<file path="src/rtl/vending_pkg.sv">
// Coin codes shared between the coin acceptor and the vending FSM.
package vending_pkg;

    typedef logic [1:0] coin_code_t;

    localparam coin_code_t COIN_NONE = 2'b00;
    localparam coin_code_t COIN_5    = 2'b01;
    localparam coin_code_t COIN_10   = 2'b10;

    // FIFO entries store only the denomination: 0 = 5 rs, 1 = 10 rs.
    function automatic coin_code_t entry_to_code(input logic is_ten);
        return is_ten ? COIN_10 : COIN_5;
    endfunction

endpackage

</file>
<file path="src/rtl/coin_acceptor_if.sv">
// Downstream coin handshake between the coin acceptor and the vending FSM.
interface coin_acceptor_if;
    import vending_pkg::*;

    coin_code_t coin_code;
    logic       accept_en;

    modport master (output coin_code, input accept_en);
    modport slave  (input coin_code, output accept_en);

endinterface

</file>
<file path="src/rtl/coin_debounce.sv">
// One sensor line: two-flop synchroniser, debounce counter, rising-edge strobe
// and stuck-high detection.
module coin_debounce #(
    parameter int DEBOUNCE_CYCLES = 16,
    parameter int STUCK_CYCLES    = 4096
) (
    input  logic clk,
    input  logic rst,
    input  logic raw,
    output logic rise,
    output logic stuck
);

    localparam int DB_W = $clog2(DEBOUNCE_CYCLES);
    localparam int ST_W = $clog2(STUCK_CYCLES + 1);
    localparam logic [DB_W-1:0] DB_LAST  = DB_W'(DEBOUNCE_CYCLES - 1);
    localparam logic [ST_W-1:0] ST_LIMIT = ST_W'(STUCK_CYCLES);

    logic            sync1_q, sync2_q;
    logic            level_q, level_d;
    logic [DB_W-1:0] cnt_q, cnt_d;
    logic            rise_q, rise_d;
    logic [ST_W-1:0] stuck_cnt_q, stuck_cnt_d;

    // The level flips only after DEBOUNCE_CYCLES consecutive disagreeing samples.
    always_comb begin
        level_d     = level_q;
        cnt_d       = '0;
        stuck_cnt_d = '0;
        if (sync2_q != level_q) begin
            if (cnt_q == DB_LAST) begin
                level_d = ~level_q;
            end else begin
                cnt_d = cnt_q + DB_W'(1);
            end
        end
        rise_d = level_d & ~level_q;
        if (level_q) begin
            stuck_cnt_d = (stuck_cnt_q == ST_LIMIT) ? stuck_cnt_q : stuck_cnt_q + ST_W'(1);
        end
    end

    always_ff @(posedge clk or posedge rst) begin
        if (rst) begin
            sync1_q     <= 1'b0;
            sync2_q     <= 1'b0;
            level_q     <= 1'b0;
            cnt_q       <= '0;
            rise_q      <= 1'b0;
            stuck_cnt_q <= '0;
        end else begin
            sync1_q     <= raw;
            sync2_q     <= sync1_q;
            level_q     <= level_d;
            cnt_q       <= cnt_d;
            rise_q      <= rise_d;
            stuck_cnt_q <= stuck_cnt_d;
        end
    end

    assign rise  = rise_q;
    assign stuck = (stuck_cnt_q == ST_LIMIT);

endmodule

</file>
<file path="src/rtl/coin_acceptor.sv">
// Coin front end: debounces both sensors, rejects ambiguous or faulty events and
// buffers accepted coins in a small FIFO drained one code per cycle.
module coin_acceptor
    import vending_pkg::*;
#(
    parameter int DEBOUNCE_CYCLES = 16,
    parameter int STUCK_CYCLES    = 4096,
    parameter int FIFO_DEPTH      = 4
) (
    input  logic                         clk,
    input  logic                         rst,
    input  logic                         coin5_raw,
    input  logic                         coin10_raw,
    coin_acceptor_if.master              cif,
    output logic                         coin_reject,
    output logic                         coin_inhibit,
    output logic                         fault,
    output logic [$clog2(FIFO_DEPTH):0]  fifo_count
);

    localparam int AW    = $clog2(FIFO_DEPTH);
    localparam int PTR_W = AW + 1;

    logic ev5, ev10, stuck5, stuck10;

    coin_debounce #(.DEBOUNCE_CYCLES(DEBOUNCE_CYCLES), .STUCK_CYCLES(STUCK_CYCLES)) u_deb5 (
        .clk(clk), .rst(rst), .raw(coin5_raw), .rise(ev5), .stuck(stuck5)
    );

    coin_debounce #(.DEBOUNCE_CYCLES(DEBOUNCE_CYCLES), .STUCK_CYCLES(STUCK_CYCLES)) u_deb10 (
        .clk(clk), .rst(rst), .raw(coin10_raw), .rise(ev10), .stuck(stuck10)
    );

    logic [FIFO_DEPTH-1:0] mem_q, mem_d;
    logic [PTR_W-1:0]      wr_ptr_q, wr_ptr_d, rd_ptr_q, rd_ptr_d;
    logic [PTR_W-1:0]      count, count_d;
    coin_code_t            coin_code_q, coin_code_d;
    logic                  reject_q, reject_d;
    logic                  inhibit_q, inhibit_d;
    logic                  fault_q, fault_d;
    logic                  full, empty, pop, single, push_req, push;

    assign count    = wr_ptr_q - rd_ptr_q;
    assign full     = (count == PTR_W'(FIFO_DEPTH));
    assign empty    = (count == '0);
    assign pop      = cif.accept_en & ~empty;
    assign single   = ev5 ^ ev10;
    assign push_req = single & ~fault_q;
    // A full FIFO still takes a coin when the head leaves on the same edge.
    assign push     = push_req & (~full | pop);

    always_comb begin
        mem_d       = mem_q;
        wr_ptr_d    = wr_ptr_q;
        rd_ptr_d    = rd_ptr_q;
        coin_code_d = COIN_NONE;
        if (push) begin
            mem_d[wr_ptr_q[AW-1:0]] = ev10;
            wr_ptr_d                = wr_ptr_q + PTR_W'(1);
        end
        if (pop) begin
            coin_code_d = entry_to_code(mem_q[rd_ptr_q[AW-1:0]]);
            rd_ptr_d    = rd_ptr_q + PTR_W'(1);
        end
        count_d   = wr_ptr_d - rd_ptr_d;
        fault_d   = fault_q | stuck5 | stuck10;
        reject_d  = (ev5 & ev10) | (single & fault_q) | (push_req & full & ~pop);
        inhibit_d = fault_d | (count_d == PTR_W'(FIFO_DEPTH));
    end

    always_ff @(posedge clk or posedge rst) begin
        if (rst) begin
            mem_q       <= '0;
            wr_ptr_q    <= '0;
            rd_ptr_q    <= '0;
            coin_code_q <= COIN_NONE;
            reject_q    <= 1'b0;
            inhibit_q   <= 1'b0;
            fault_q     <= 1'b0;
        end else begin
            mem_q       <= mem_d;
            wr_ptr_q    <= wr_ptr_d;
            rd_ptr_q    <= rd_ptr_d;
            coin_code_q <= coin_code_d;
            reject_q    <= reject_d;
            inhibit_q   <= inhibit_d;
            fault_q     <= fault_d;
        end
    end

    assign cif.coin_code = coin_code_q;
    assign coin_reject   = reject_q;
    assign coin_inhibit  = inhibit_q;
    assign fault         = fault_q;
    assign fifo_count    = count;

endmodule

</file>
<file path="src/flat_wrapper.sv">
// flat-port wrapper written by rule: the top's interface ports become plain ports
module coin_acceptor_flat import vending_pkg::*;
#(
    parameter int DEBOUNCE_CYCLES = 16,
    parameter int STUCK_CYCLES    = 4096,
    parameter int FIFO_DEPTH      = 4
)
  (clk, rst, coin5_raw, coin10_raw, coin_reject, coin_inhibit, fault, fifo_count, cif_coin_code, cif_accept_en);
  coin_acceptor_if cif_i ();
  input  logic clk;
  input  logic rst;
  input  logic coin5_raw;
  input  logic coin10_raw;
  output logic coin_reject;
  output logic coin_inhibit;
  output logic fault;
  output logic [$clog2(FIFO_DEPTH):0] fifo_count;
  output wire logic [$bits(cif_i.coin_code)-1:0] cif_coin_code;
  input wire logic [$bits(cif_i.accept_en)-1:0] cif_accept_en;
  assign cif_coin_code = cif_i.coin_code;
  assign cif_i.accept_en = cif_accept_en;
  coin_acceptor #(.DEBOUNCE_CYCLES(DEBOUNCE_CYCLES), .STUCK_CYCLES(STUCK_CYCLES), .FIFO_DEPTH(FIFO_DEPTH)) u_core (.clk(clk), .rst(rst), .coin5_raw(coin5_raw), .coin10_raw(coin10_raw), .cif(cif_i), .coin_reject(coin_reject), .coin_inhibit(coin_inhibit), .fault(fault), .fifo_count(fifo_count));
endmodule
</file>
<file path="config.mk">
export PLATFORM = asap7
export DESIGN_NAME = coin_acceptor_flat
export DESIGN_NICKNAME = d
export VERILOG_FILES = /design/src/rtl/vending_pkg.sv /design/src/rtl/coin_acceptor_if.sv /design/src/rtl/coin_debounce.sv /design/src/rtl/coin_acceptor.sv /design/src/flat_wrapper.sv
export SDC_FILE = /design/constraint.sdc
export NUM_CORES = 1
export LEC_CHECK = 0
export BUFFER_PORTS_ARGS = -buffer_cell BUFx2_ASAP7_75t_R
export CAP_MARGIN = 20
export CORE_MARGIN = 1.2
export CORE_UTILIZATION = 24
export CORNER = TC
export CTS_CLUSTER_DIAMETER = 10
export CTS_CLUSTER_SIZE = 20
export DETAILED_ROUTE_END_ITERATION = 10
export GPL_TIMING_DRIVEN = 0
export HOLD_SLACK_MARGIN = 2.0
export PLACE_DENSITY = 0.47
export SYNTH_ARGS = -nofsm -noshare
export SYNTH_HDL_FRONTEND = slang
export SYNTH_SLANG_ARGS = --single-unit
</file>
<file path="constraint.sdc">
# times in ps, capacitances in fF
create_clock -name clk -period 530 [get_ports clk]
set_clock_uncertainty 15 [all_clocks]
set_input_delay 79.5 -clock clk [delete_from_list [all_inputs] [get_ports clk]]
set_output_delay 79.5 -clock clk [all_outputs]
set_load 0.5 [all_outputs]
</file>
==> results of run 1 <==
==> metrics by stage <==
| stage | util [%] | instance area (um^2) |
|---|---|---|
| after floorplan | - | 43.4 |
| after global placement | 28.5 | 47.0 |
| after detailed placement | 28.8 | 47.6 |
| after CTS | 30.1 | 49.7 |
| after global routing | 30.1 | 49.7 |
| final | 30.1 | 49.7 |
==> kinds of logic after synthesis <==
| logic type | count (synthesis) |
|---|---|
| flops | 57 |
| xor+xnor | 27 |
| other cells | 1 |
| fa+ha+maj | 2 |
| simple gates | 91 |
| buf+inv | 38 |
| compound gates | 37 |
==> synthesized netlist by cell type <==
cell type / count
OR4x1: 3
AND2x4: 1
OAI21x1: 13
AOI21x1: 6
OR2x2: 5
AND5x1: 1
NAND3x1: 1
MAJx2: 1
OA31x2: 1
DFFASRHQNx1: 57
OA21x2: 9
INVx1: 30
AO21x1: 2
XOR2x2: 13
AND3x1: 27
OR3x1: 10
XNOR2x2: 12
FAx1: 1
BUFx2: 8
OR4x2: 1
AOI211x1: 1
TIEHIx1: 1
NAND2x1: 13
NOR2x2: 1
NOR2x1: 4
OA211x2: 4
AND2x2: 14
AO221x1: 1
AND4x1: 8
XNOR2x1: 2
OR5x1: 2
==> path summary, 6_finish.rpt <==
check | endpoint | slack, ps | depth (start not counted)
min in group asynchronous | u_core.u_deb5.cnt_q[2] | 21 | 2
setup / recovery | fifo_count[2] | 109 | 7
max in group asynchronous | u_core.coin_inhibit | 411 | 3
hold / removal | u_core.u_deb5.sync1_q | 19 | 2
hold reg to reg | u_core.u_deb5.sync2_q | 32 | 1
setup reg to reg | u_core.coin_inhibit | 131 | 10
==> power by group through the flow <==
stage	sequential [mW]	clock (mW)	combinational, mW
after detailed placement	0.0984	0	0.0938
after global placement	0.0983	0	0.0921
final	0.0959	0.115	0.0931
after global routing	0.0963	0.122	0.0988
after floorplan	0.0978	0	0.0755
after CTS	0.0960	0.118	0.0942
==> per-layer routing <==
metal	vias up	track usage (%)	share of wire, %
M2	1417	8.20	46
M5	0	1.17	2.2
M7	-	0	0
M1	943	-	-
M6	0	0	0
M3	49	6.32	47
M4	12	1.95	5.2
==> final cells by class <==
| type | count | area [um^2] |
|---|---|---|
| well taps | 94 | 2.74 |
| multi-input cells | 157 | 17.4 |
| repair buffers | 16 | 1.55 |
| flip-flops and latches | 57 | 21.6 |
| tie cells | 57 | 2.49 |
| plain buffers | 8 | 0.583 |
| fillers | 771 | 115 |
| inverters | 30 | 1.33 |
| clock buffers | 15 | 1.98 |
==> repair_timing <==
action	in CTS	in global routing
hold endpoints to repair	2	0
gates resized for setup	0	0
setup buffers	0	0
hold buffers	2	0
==> worst max-delay path: stages, from the launching register on <==
cell and delay, ps:
DFFASRHQNx1 56, BUFx2 32, INVx1 26, NAND2x1 18, FAx1 26, XNOR2x2 41, XNOR2x2 40, BUFx2 24
==> flip-flops by register name (all words and copies together) (netlist names), 2 cells and up <==
register,flops
u_core.cif.coin_code,2
u_core.u_deb10.stuck_cnt_q,13
u_core.u_deb10.cnt_q,4
u_core.u_deb5.stuck_cnt_q,13
u_core.mem_q,4
u_core.rd_ptr_q,3
u_core.wr_ptr_q,3
u_core.u_deb5.cnt_q,4
==> flow_summary.yaml, run 1 <==
status:
  status: "finished, final reports clean"
worst_setup_path:
  critPathMaxFanout: 7
  worstSetupPathType: "reg2out"
  required_ps: 436
  cp-start-kind: "flip-flop"
  arrival_ps: 327
  r2r_start: "u_core.rd_ptr_q[0]"
  crit_start: "u_core.rd_ptr_q[0]"
  end_kind: "output pin"
cts:
  clk_pin_slew_ps: 19
  clock_path_buffers: 2
  clock_sinks: 57
  cts_buffers: 9
  clk_latency_ps: 62
  cts_root_buffer: "BUFx4"
  cts_max_level: 3
  cts_tree: "done"
place:
  dp_slack_ps: 135
  io_buffer_count: 12
  place_inst: 417
  dpl.hpwl_um: 457
  place_congestion: 0.505
yosys:
  synth.yosys.warnings: 1
  synth_sequential_area_ratio_pct: 52.7
  synth_comb_area_leader: "simple AND/OR/NAND/NOR gates"
  syn_area_per_cell_um2: 0.162
  synth-simple-area-share_pct: 20.6
  netlist.area_leader.share_pct: 52.7
  synth_xor_xnor_area_share_pct: 10.6
  ys_ff_latch: 57
  synthesis.area_um2: 41.0
  syn_inst: 253
  synth_top_area_cell: "DFFASRHQNx1"
  synth_fa_ha_area_share_pct: 0.818
  synth_cell_types: 31
  synth_area_leaders: "DFFASRHQNx1 (53%), AND3x1 (5.8%), XOR2x2 (5.1%)"
  synth_compound_area_share_pct: 10.5
finish:
  finalNetCount: 342
  final_cell_mix: "DFFASRHQNx1 (57), TIEHIx1 (57), INVx1 (29)"
  syn2layout_area_growth_pct: 21.3
  fin_cells: 434
  drive_gt1_share_pct: 30.0
  antenna_cells: 0
timing:
  fin_crit_sh_pct: 79.5
  drv_slew: 0
  setup_violations: 0
  setup_slack_ps: 109
  timing.setup.tns_ps: 0
  rsz0062_at_grt: "no"
  hold-worst-slack_ps: 19.4
  hold_viol: 0
  worst_pin_slew_ps: 95.2
  max_clock_freq_mhz: 2370
  max_slew_margin_pct: 70.3
  period_minus_slack_ps: 421
floorplanning:
  start_util_pct: 24.8
  ios: 13
  row_count: 47
  die-area_um2: 239
  dieHeight_um: 15.5
  die_x_um: 15.5
  core_um2: 165
routing:
  routed_wl_um: 638
  wl_per_cell_um: 1.47
  wl_m4_um: 33
  vias: 2421
  m2_length_um: 291
  firstDrtPassIters: 3
  drtAntennaViolNets: 0
  m3_length_um: 299
  drc: 0
  drtIter0Drc: 33
  routed_via_density: 5.58
power_and_ir_drop:
  power_frac_comb_pct: 30.7
  swShare_pct: 31.0
  p_leak_nw: 34.1
  pwr-share-clk_pct: 37.7
  finalPower_uw: 304
  seqPwrFrac_pct: 31.6
  vdd_drop_max_mv: 1.56
  p_per_area_mw_per_mm2: 6100
  internal_power_uw: 209
  p_switching_uw: 94.2
min_path:
  min-delay-start: "coin5_raw"
  min_path_type: "in2reg"
global_route:
  overflow: 0
  grt_pass1_wl_um: 1100
  grt_pass1_vias: 2240
  grt_max_degree: 22
  grt.total_usage_pct: 3.58
job:
  max_cap_violations: 0
No activity file was read; power rests on OpenSTA's default activity.
==> run 2, diff against run 1 <==
Settings changed: ABC_AREA set to 1, PLACE_DENSITY 0.47 to 0.49.
Clock period 530 ps to 340 ps, I/O delays scaled along.
==> run 2 against run 1 <==
Effect of this change: the run now ends with negative setup slack unresolved; non-clock buffer count increased by 6; power up 61%; critical path depth is the same; register-to-register slack got worse by 140 ps; via count is 11% higher; sequential share of layout area shrank 2.5 points; core utilization decreased by 0.30 points; highest routed layer unchanged; clock power rose by 45%; cell count up 15%; largest cell class unchanged; synthesized cell count grew 21%.
==> flow_summary.yaml, run 2 <==
floorplanning:
  start_util_pct: 24.5
  ios: 13
  die_x_um: 15.8
  die-area_um2: 251
  core_um2: 177
  dieHeight_um: 15.8
  row_count: 49
place:
  place_congestion: 0.504
  io_buffer_count: 12
  dpl.hpwl_um: 505
  dp_slack_ps: -28.8
  dpl_cell_area_um2: 50.3
  place_inst: 473
global_route:
  grt_max_degree: 24
  grt_pass1_vias: 2532
  grt_pass1_wl_um: 1160
  overflow: 0
  grt.total_usage_pct: 3.63
worst_setup_path:
  cp-start-kind: "flip-flop"
  critPathMaxFanout: 4
  arrival_ps: 284
  required_ps: 274
  end_kind: "output pin"
  r2r_start: "u_core.rd_ptr_q[0]"
  worstSetupPathType: "reg2out"
  crit_start: "u_core.rd_ptr_q[0]"
timing:
  max_clock_freq_mhz: 2860
  setup_violations: 2
  max_slew_margin_pct: 70.6
  fin_crit_sh_pct: 103
  period_minus_slack_ps: 350
  hold-worst-slack_ps: 7.02
  drv_slew: 0
  setup_slack_ps: -10.1
  worst_pin_slew_ps: 94.0
  rsz0062_at_grt: "yes"
  hold_viol: 0
yosys:
  synth_top_area_cell: "DFFASRHQNx1"
  syn_area_per_cell_um2: 0.142
  synth_compound_area_share_pct: 11.3
  syn_inst: 305
  synthesis.area_um2: 43.4
  yosysMostFrequentCell: "INVx1"
  ys_async_sr_fraction_pct: 100
  synth_xor_xnor_area_share_pct: 6.02
  synth_fa_ha_area_share_pct: 0.773
  synth_comb_area_leader: "simple AND/OR/NAND/NOR gates"
  synth_area_leaders: "DFFASRHQNx1 (50%), INVx1 (6.9%), AND3x1 (6.7%)"
  netlist.area_leader.share_pct: 49.8
  synth_cell_types: 29
  synth_sequential_area_ratio_pct: 49.8
  synth_common_cells: "INVx1 (68), DFFASRHQNx1 (57), AND3x1 (33)"
  ys_ff_latch: 57
  synth-simple-area-share_pct: 23.2
  synth.yosys.warnings: 1
  ys.flop_type: "DFFASRHQNx1"
routing:
  vias: 2689
  drtAntennaViolNets: 0
  drtIter0Drc: 47
  drc: 0
  routed_via_density: 5.41
  wl_per_cell_um: 1.36
  routed_wl_um: 674
  firstDrtPassIters: 3
cts:
  clock_sinks: 57
  clk_pin_slew_ps: 21
  cts_tree: "done"
  cts_max_level: 3
  cts_buffers: 9
  cts_root_buffer: "BUFx4"
  clock_path_buffers: 2
  clk_latency_ps: 62
status:
  violations: "negative setup slack"
  status: "finished, violations left"
finish:
  fillers: 810
  syn2layout_area_growth_pct: 21.7
  design_area_um2: 52.8
  final_cell_mix: "INVx1 (65), DFFASRHQNx1 (57), TIEHIx1 (57)"
  antenna_cells: 0
  final_common_cell: "INVx1"
  drive_gt1_share_pct: 23.6
  fin_cells: 497
  finalNetCount: 401
  reg_top3: "u_core.u_deb10.stuck_cnt_q (13), u_core.u_deb5.stuck_cnt_q (13)"
power_and_ir_drop:
  p_per_area_mw_per_mm2: 9230
  vdd_drop_max_mv: 1.96
  finalPower_uw: 488
  p_leak_nw: 36.2
min_path:
  min_path_type: "in2async"
job:
  max_cap_violations: 0
[run 2: metal layers]
| metal | track usage, % | wire, um |
|---|---|---|
| M2 | 8.05 | 298 |
| M4 | 1.16 | 30 |
| M5 | 2.00 | 23 |
| M7 | 0 | 0 |
| M6 | 0 | 0 |
| M3 | 6.68 | 321 |
[run 2: area by class of cell]
class	instances	area [um^2]	area share (%)
plain buffers	6	0.656	1.24
flip-flops and latches	57	21.6	40.9
tie cells	57	2.49	4.72
repair buffers	24	2.27	4.31
clock inverters	1	0.0729	0.138
well taps	98	2.86	5.41
clock buffers	14	1.75	3.31
inverters	68	3.08	5.83
multi-input cells	172	18.0	34.1
[run 2: path summary, 6_finish.rpt]
| path | endpoint | slack (ps) | depth (start not counted) |
|---|---|---|---|
| max | fifo_count[2] | -10 | 7 |
| min | u_core.u_deb10.cnt_q[2] | 7 | 3 |
| max reg2reg | u_core.coin_inhibit | -10 | 11 |
| min reg2reg | u_core.u_deb10.sync2_q | 30 | 1 |
| max in group asynchronous | u_core.rd_ptr_q[2] | 208 | 5 |
| min in group clk | u_core.u_deb10.sync1_q | 8 | 3 |
[run 2: critical path, cell delays in order (launching register included)]
cell         delay [ps]
DFFASRHQNx1          62
BUFx6f               24
INVx5                 8
NAND2x2               8
FAx1                 21
XOR2x2               36
XOR2x2               42
BUFx3                20
[run 2: what timing repair did]
action | in CTS | in global routing
hold buffers | 5 | 0
setup buffers | 5 | 0
pin swaps | 9 | 3
endpoints found under the hold margin | 20 | 0
resized for setup | 3 | 1
setup endpoints to repair | 5 | 6
[run 2: logic make-up (layout without fill, tap and decap cells)]
family / count (synthesis) / in the layout
AO/OA/AOI/OAI: 48 / 48
XOR/XNOR: 16 / 16
adder cells (fa/ha/maj): 2 / 2
buffers and inverters: 75 / 113
flip-flops: 57 / 57
other: 1 / 57
AND/OR/NAND/NOR: 106 / 106
[run 2: power breakdown]
part | switching, mW | internal [mW] | total (mW)
sequential | 0.00700 | 0.142 | 0.149
combinational | 0.0863 | 0.0849 | 0.171
clock | 0.0717 | 0.0953 | 0.167
[run 2: metrics by stage]
stage | setup TNS (ps) | util, %
detailed placement | -52.0 | 28.4
finish | -19.8 | 29.8
global placement | -55.2 | 28.0
global route | -79.8 | 29.8
CTS | -27.6 | 29.9
floorplan | -10.5 | -
==> run 3, diff against run 2 <==
Settings changed: TNS_END_PERCENT set to 10.
==> run 3 against run 2 <==
Effect of this change: sequential power about the same; sequential share of layout area fell by 0.18 points; core utilization rose by 0.13 points; the run still ends with negative setup slack unresolved.
==> flow_summary.yaml, run 3 (synthesized netlist as in run 2, its figures left out) <==
routing:
  m2_length_um: 298
  firstDrtPassIters: 3
  routed_wl_um: 674
  wl_per_cell_um: 1.35
  m3_length_um: 320
  wl_m4_um: 32
  vias: 2681
  drtIter0Drc: 39
  drtAntennaViolNets: 0
  routed_via_density: 5.38
  drc: 0
place:
  place_inst: 473
  place_congestion: 0.504
  io_buffer_count: 12
  dpl.hpwl_um: 505
floorplanning:
  die_x_um: 15.8
  die-area_um2: 251
  core_um2: 177
  ios: 13
  dieHeight_um: 15.8
  row_count: 49
  start_util_pct: 24.5
finish:
  area.sequential_um2: 21.6
  fin_cells: 498
  final_core_util_pct: 29.9
  drive_gt1_share_pct: 23.8
  antenna_cells: 0
  finalNetCount: 402
  multi_input_area_um2: 18.0
  syn2layout_area_growth_pct: 22.3
  final_common_cell: "INVx1"
  final_cell_mix: "INVx1 (65), DFFASRHQNx1 (57), TIEHIx1 (57)"
  fillers: 810
  reg_top3: "u_core.u_deb10.stuck_cnt_q (13), u_core.u_deb5.stuck_cnt_q (13)"
cts:
  clock_path_buffers: 2
  cts_buffers: 9
  clk_pin_slew_ps: 21
  clk_latency_ps: 61
  cts_tree: "done"
  clock_sinks: 57
  cts_root_buffer: "BUFx4"
  cts_max_level: 3
timing:
  max_clock_freq_mhz: 2860
  max_slew_margin_pct: 70.4
  period_minus_slack_ps: 350
  worst_pin_slew_ps: 94.6
  setup_violations: 2
  setup_slack_ps: -10.2
  rsz0062_at_grt: "yes"
  drv_slew: 0
  hold_viol: 0
  fin_crit_sh_pct: 103
global_route:
  grt_max_degree: 24
  grt_pass1_vias: 2532
  grt.total_usage_pct: 3.63
  overflow: 0
  grt_pass1_wl_um: 1160
power_and_ir_drop:
  swShare_pct: 33.8
  pwr-share-clk_pct: 34.2
  vdd_drop_max_mv: 1.96
  seqPwrFrac_pct: 30.6
  p_per_area_mw_per_mm2: 9190
  power_frac_comb_pct: 35.1
  finalPower_uw: 487
  p_leak_nw: 37.0
  internal_power_uw: 323
  p_switching_uw: 165
min_path:
  min_path_type: "in2async"
worst_setup_path:
  end_kind: "output pin"
  crit_start: "u_core.rd_ptr_q[0]"
  required_ps: 274
  cp-start-kind: "flip-flop"
  critPathMaxFanout: 4
  arrival_ps: 284
  worstSetupPathType: "reg2out"
  r2r_start: "u_core.rd_ptr_q[0]"
job:
  max_cap_violations: 0
status:
  status: "finished, violations left"
  violations: "negative setup slack"
## run 3: power by group through the flow
stage                     registers [mW]  clock network, mW  logic, mW
after CTS                          0.149              0.172      0.174
final                              0.149              0.167      0.171
after floorplan                    0.153                  0      0.140
after detailed placement           0.153                  0      0.165
after global placement             0.153                  0      0.163
after global routing               0.150              0.179      0.182
## run 3: path summary, 6_finish.rpt
path	end	slack, ps	cells after the start
max	fifo_count[2]	-10	7
min	u_core.u_deb10.cnt_q[2]	7	3
max reg2reg	u_core.coin_inhibit	-10	11
min reg2reg	u_core.u_deb10.sync2_q	30	1
max in group asynchronous	u_core.rd_ptr_q[2]	208	5
min in group clk	u_core.u_deb10.sync1_q	8	3
## run 3: metal layers
metal / part of all wire [%] / global-route usage, %
M2: 44 / 8.05
M3: 47 / 6.68
M4: 4.7 / 1.16
M5: 3.4 / 2.00
M6: 0 / 0
M7: 0 / 0
## run 3: timing repair
| action | 4_1_cts | 5_1_grt |
|---|---|---|
| endpoints found under the setup margin | 5 | 6 |
| hold endpoints to repair | 20 | 0 |
| pin swaps | 9 | 3 |
| hold buffers | 5 | 0 |
| setup buffers | 5 | 0 |
| gates resized for setup | 3 | 3 |
## run 3: area by class of cell
| type | count | area share, % |
|---|---|---|
| plain buffers | 7 | 1.62 |
| repair buffers | 24 | 4.29 |
| multi-input cells | 172 | 34.0 |
| tie cells | 57 | 4.70 |
| well taps | 98 | 5.39 |
| clock buffers | 14 | 3.30 |
| flip-flops and latches | 57 | 40.7 |
| inverters | 68 | 5.85 |
| clock inverters | 1 | 0.137 |
## run 3: critical path, stage by stage, from the launching register on
cell         delay [ps]
DFFASRHQNx1          62
BUFx6f               24
INVx5                 8
NAND2x2               8
FAx1                 21
XOR2x2               36
XOR2x2               42
BUFx3                20
## run 3: through the flow
step                TNS (ps)  setup slack, ps  cell area [um^2]  hold slack, ps
floorplan              -10.5            -10.5              45.9            25.6
global placement       -55.2            -29.1              49.7            32.4
detailed placement     -52.0            -28.8              50.3            32.2
CTS                    -27.6            -15.8              53.0            3.90
global route           -79.8            -25.0              53.0            2.07
finish                 -19.8            -10.2              53.0            7.14
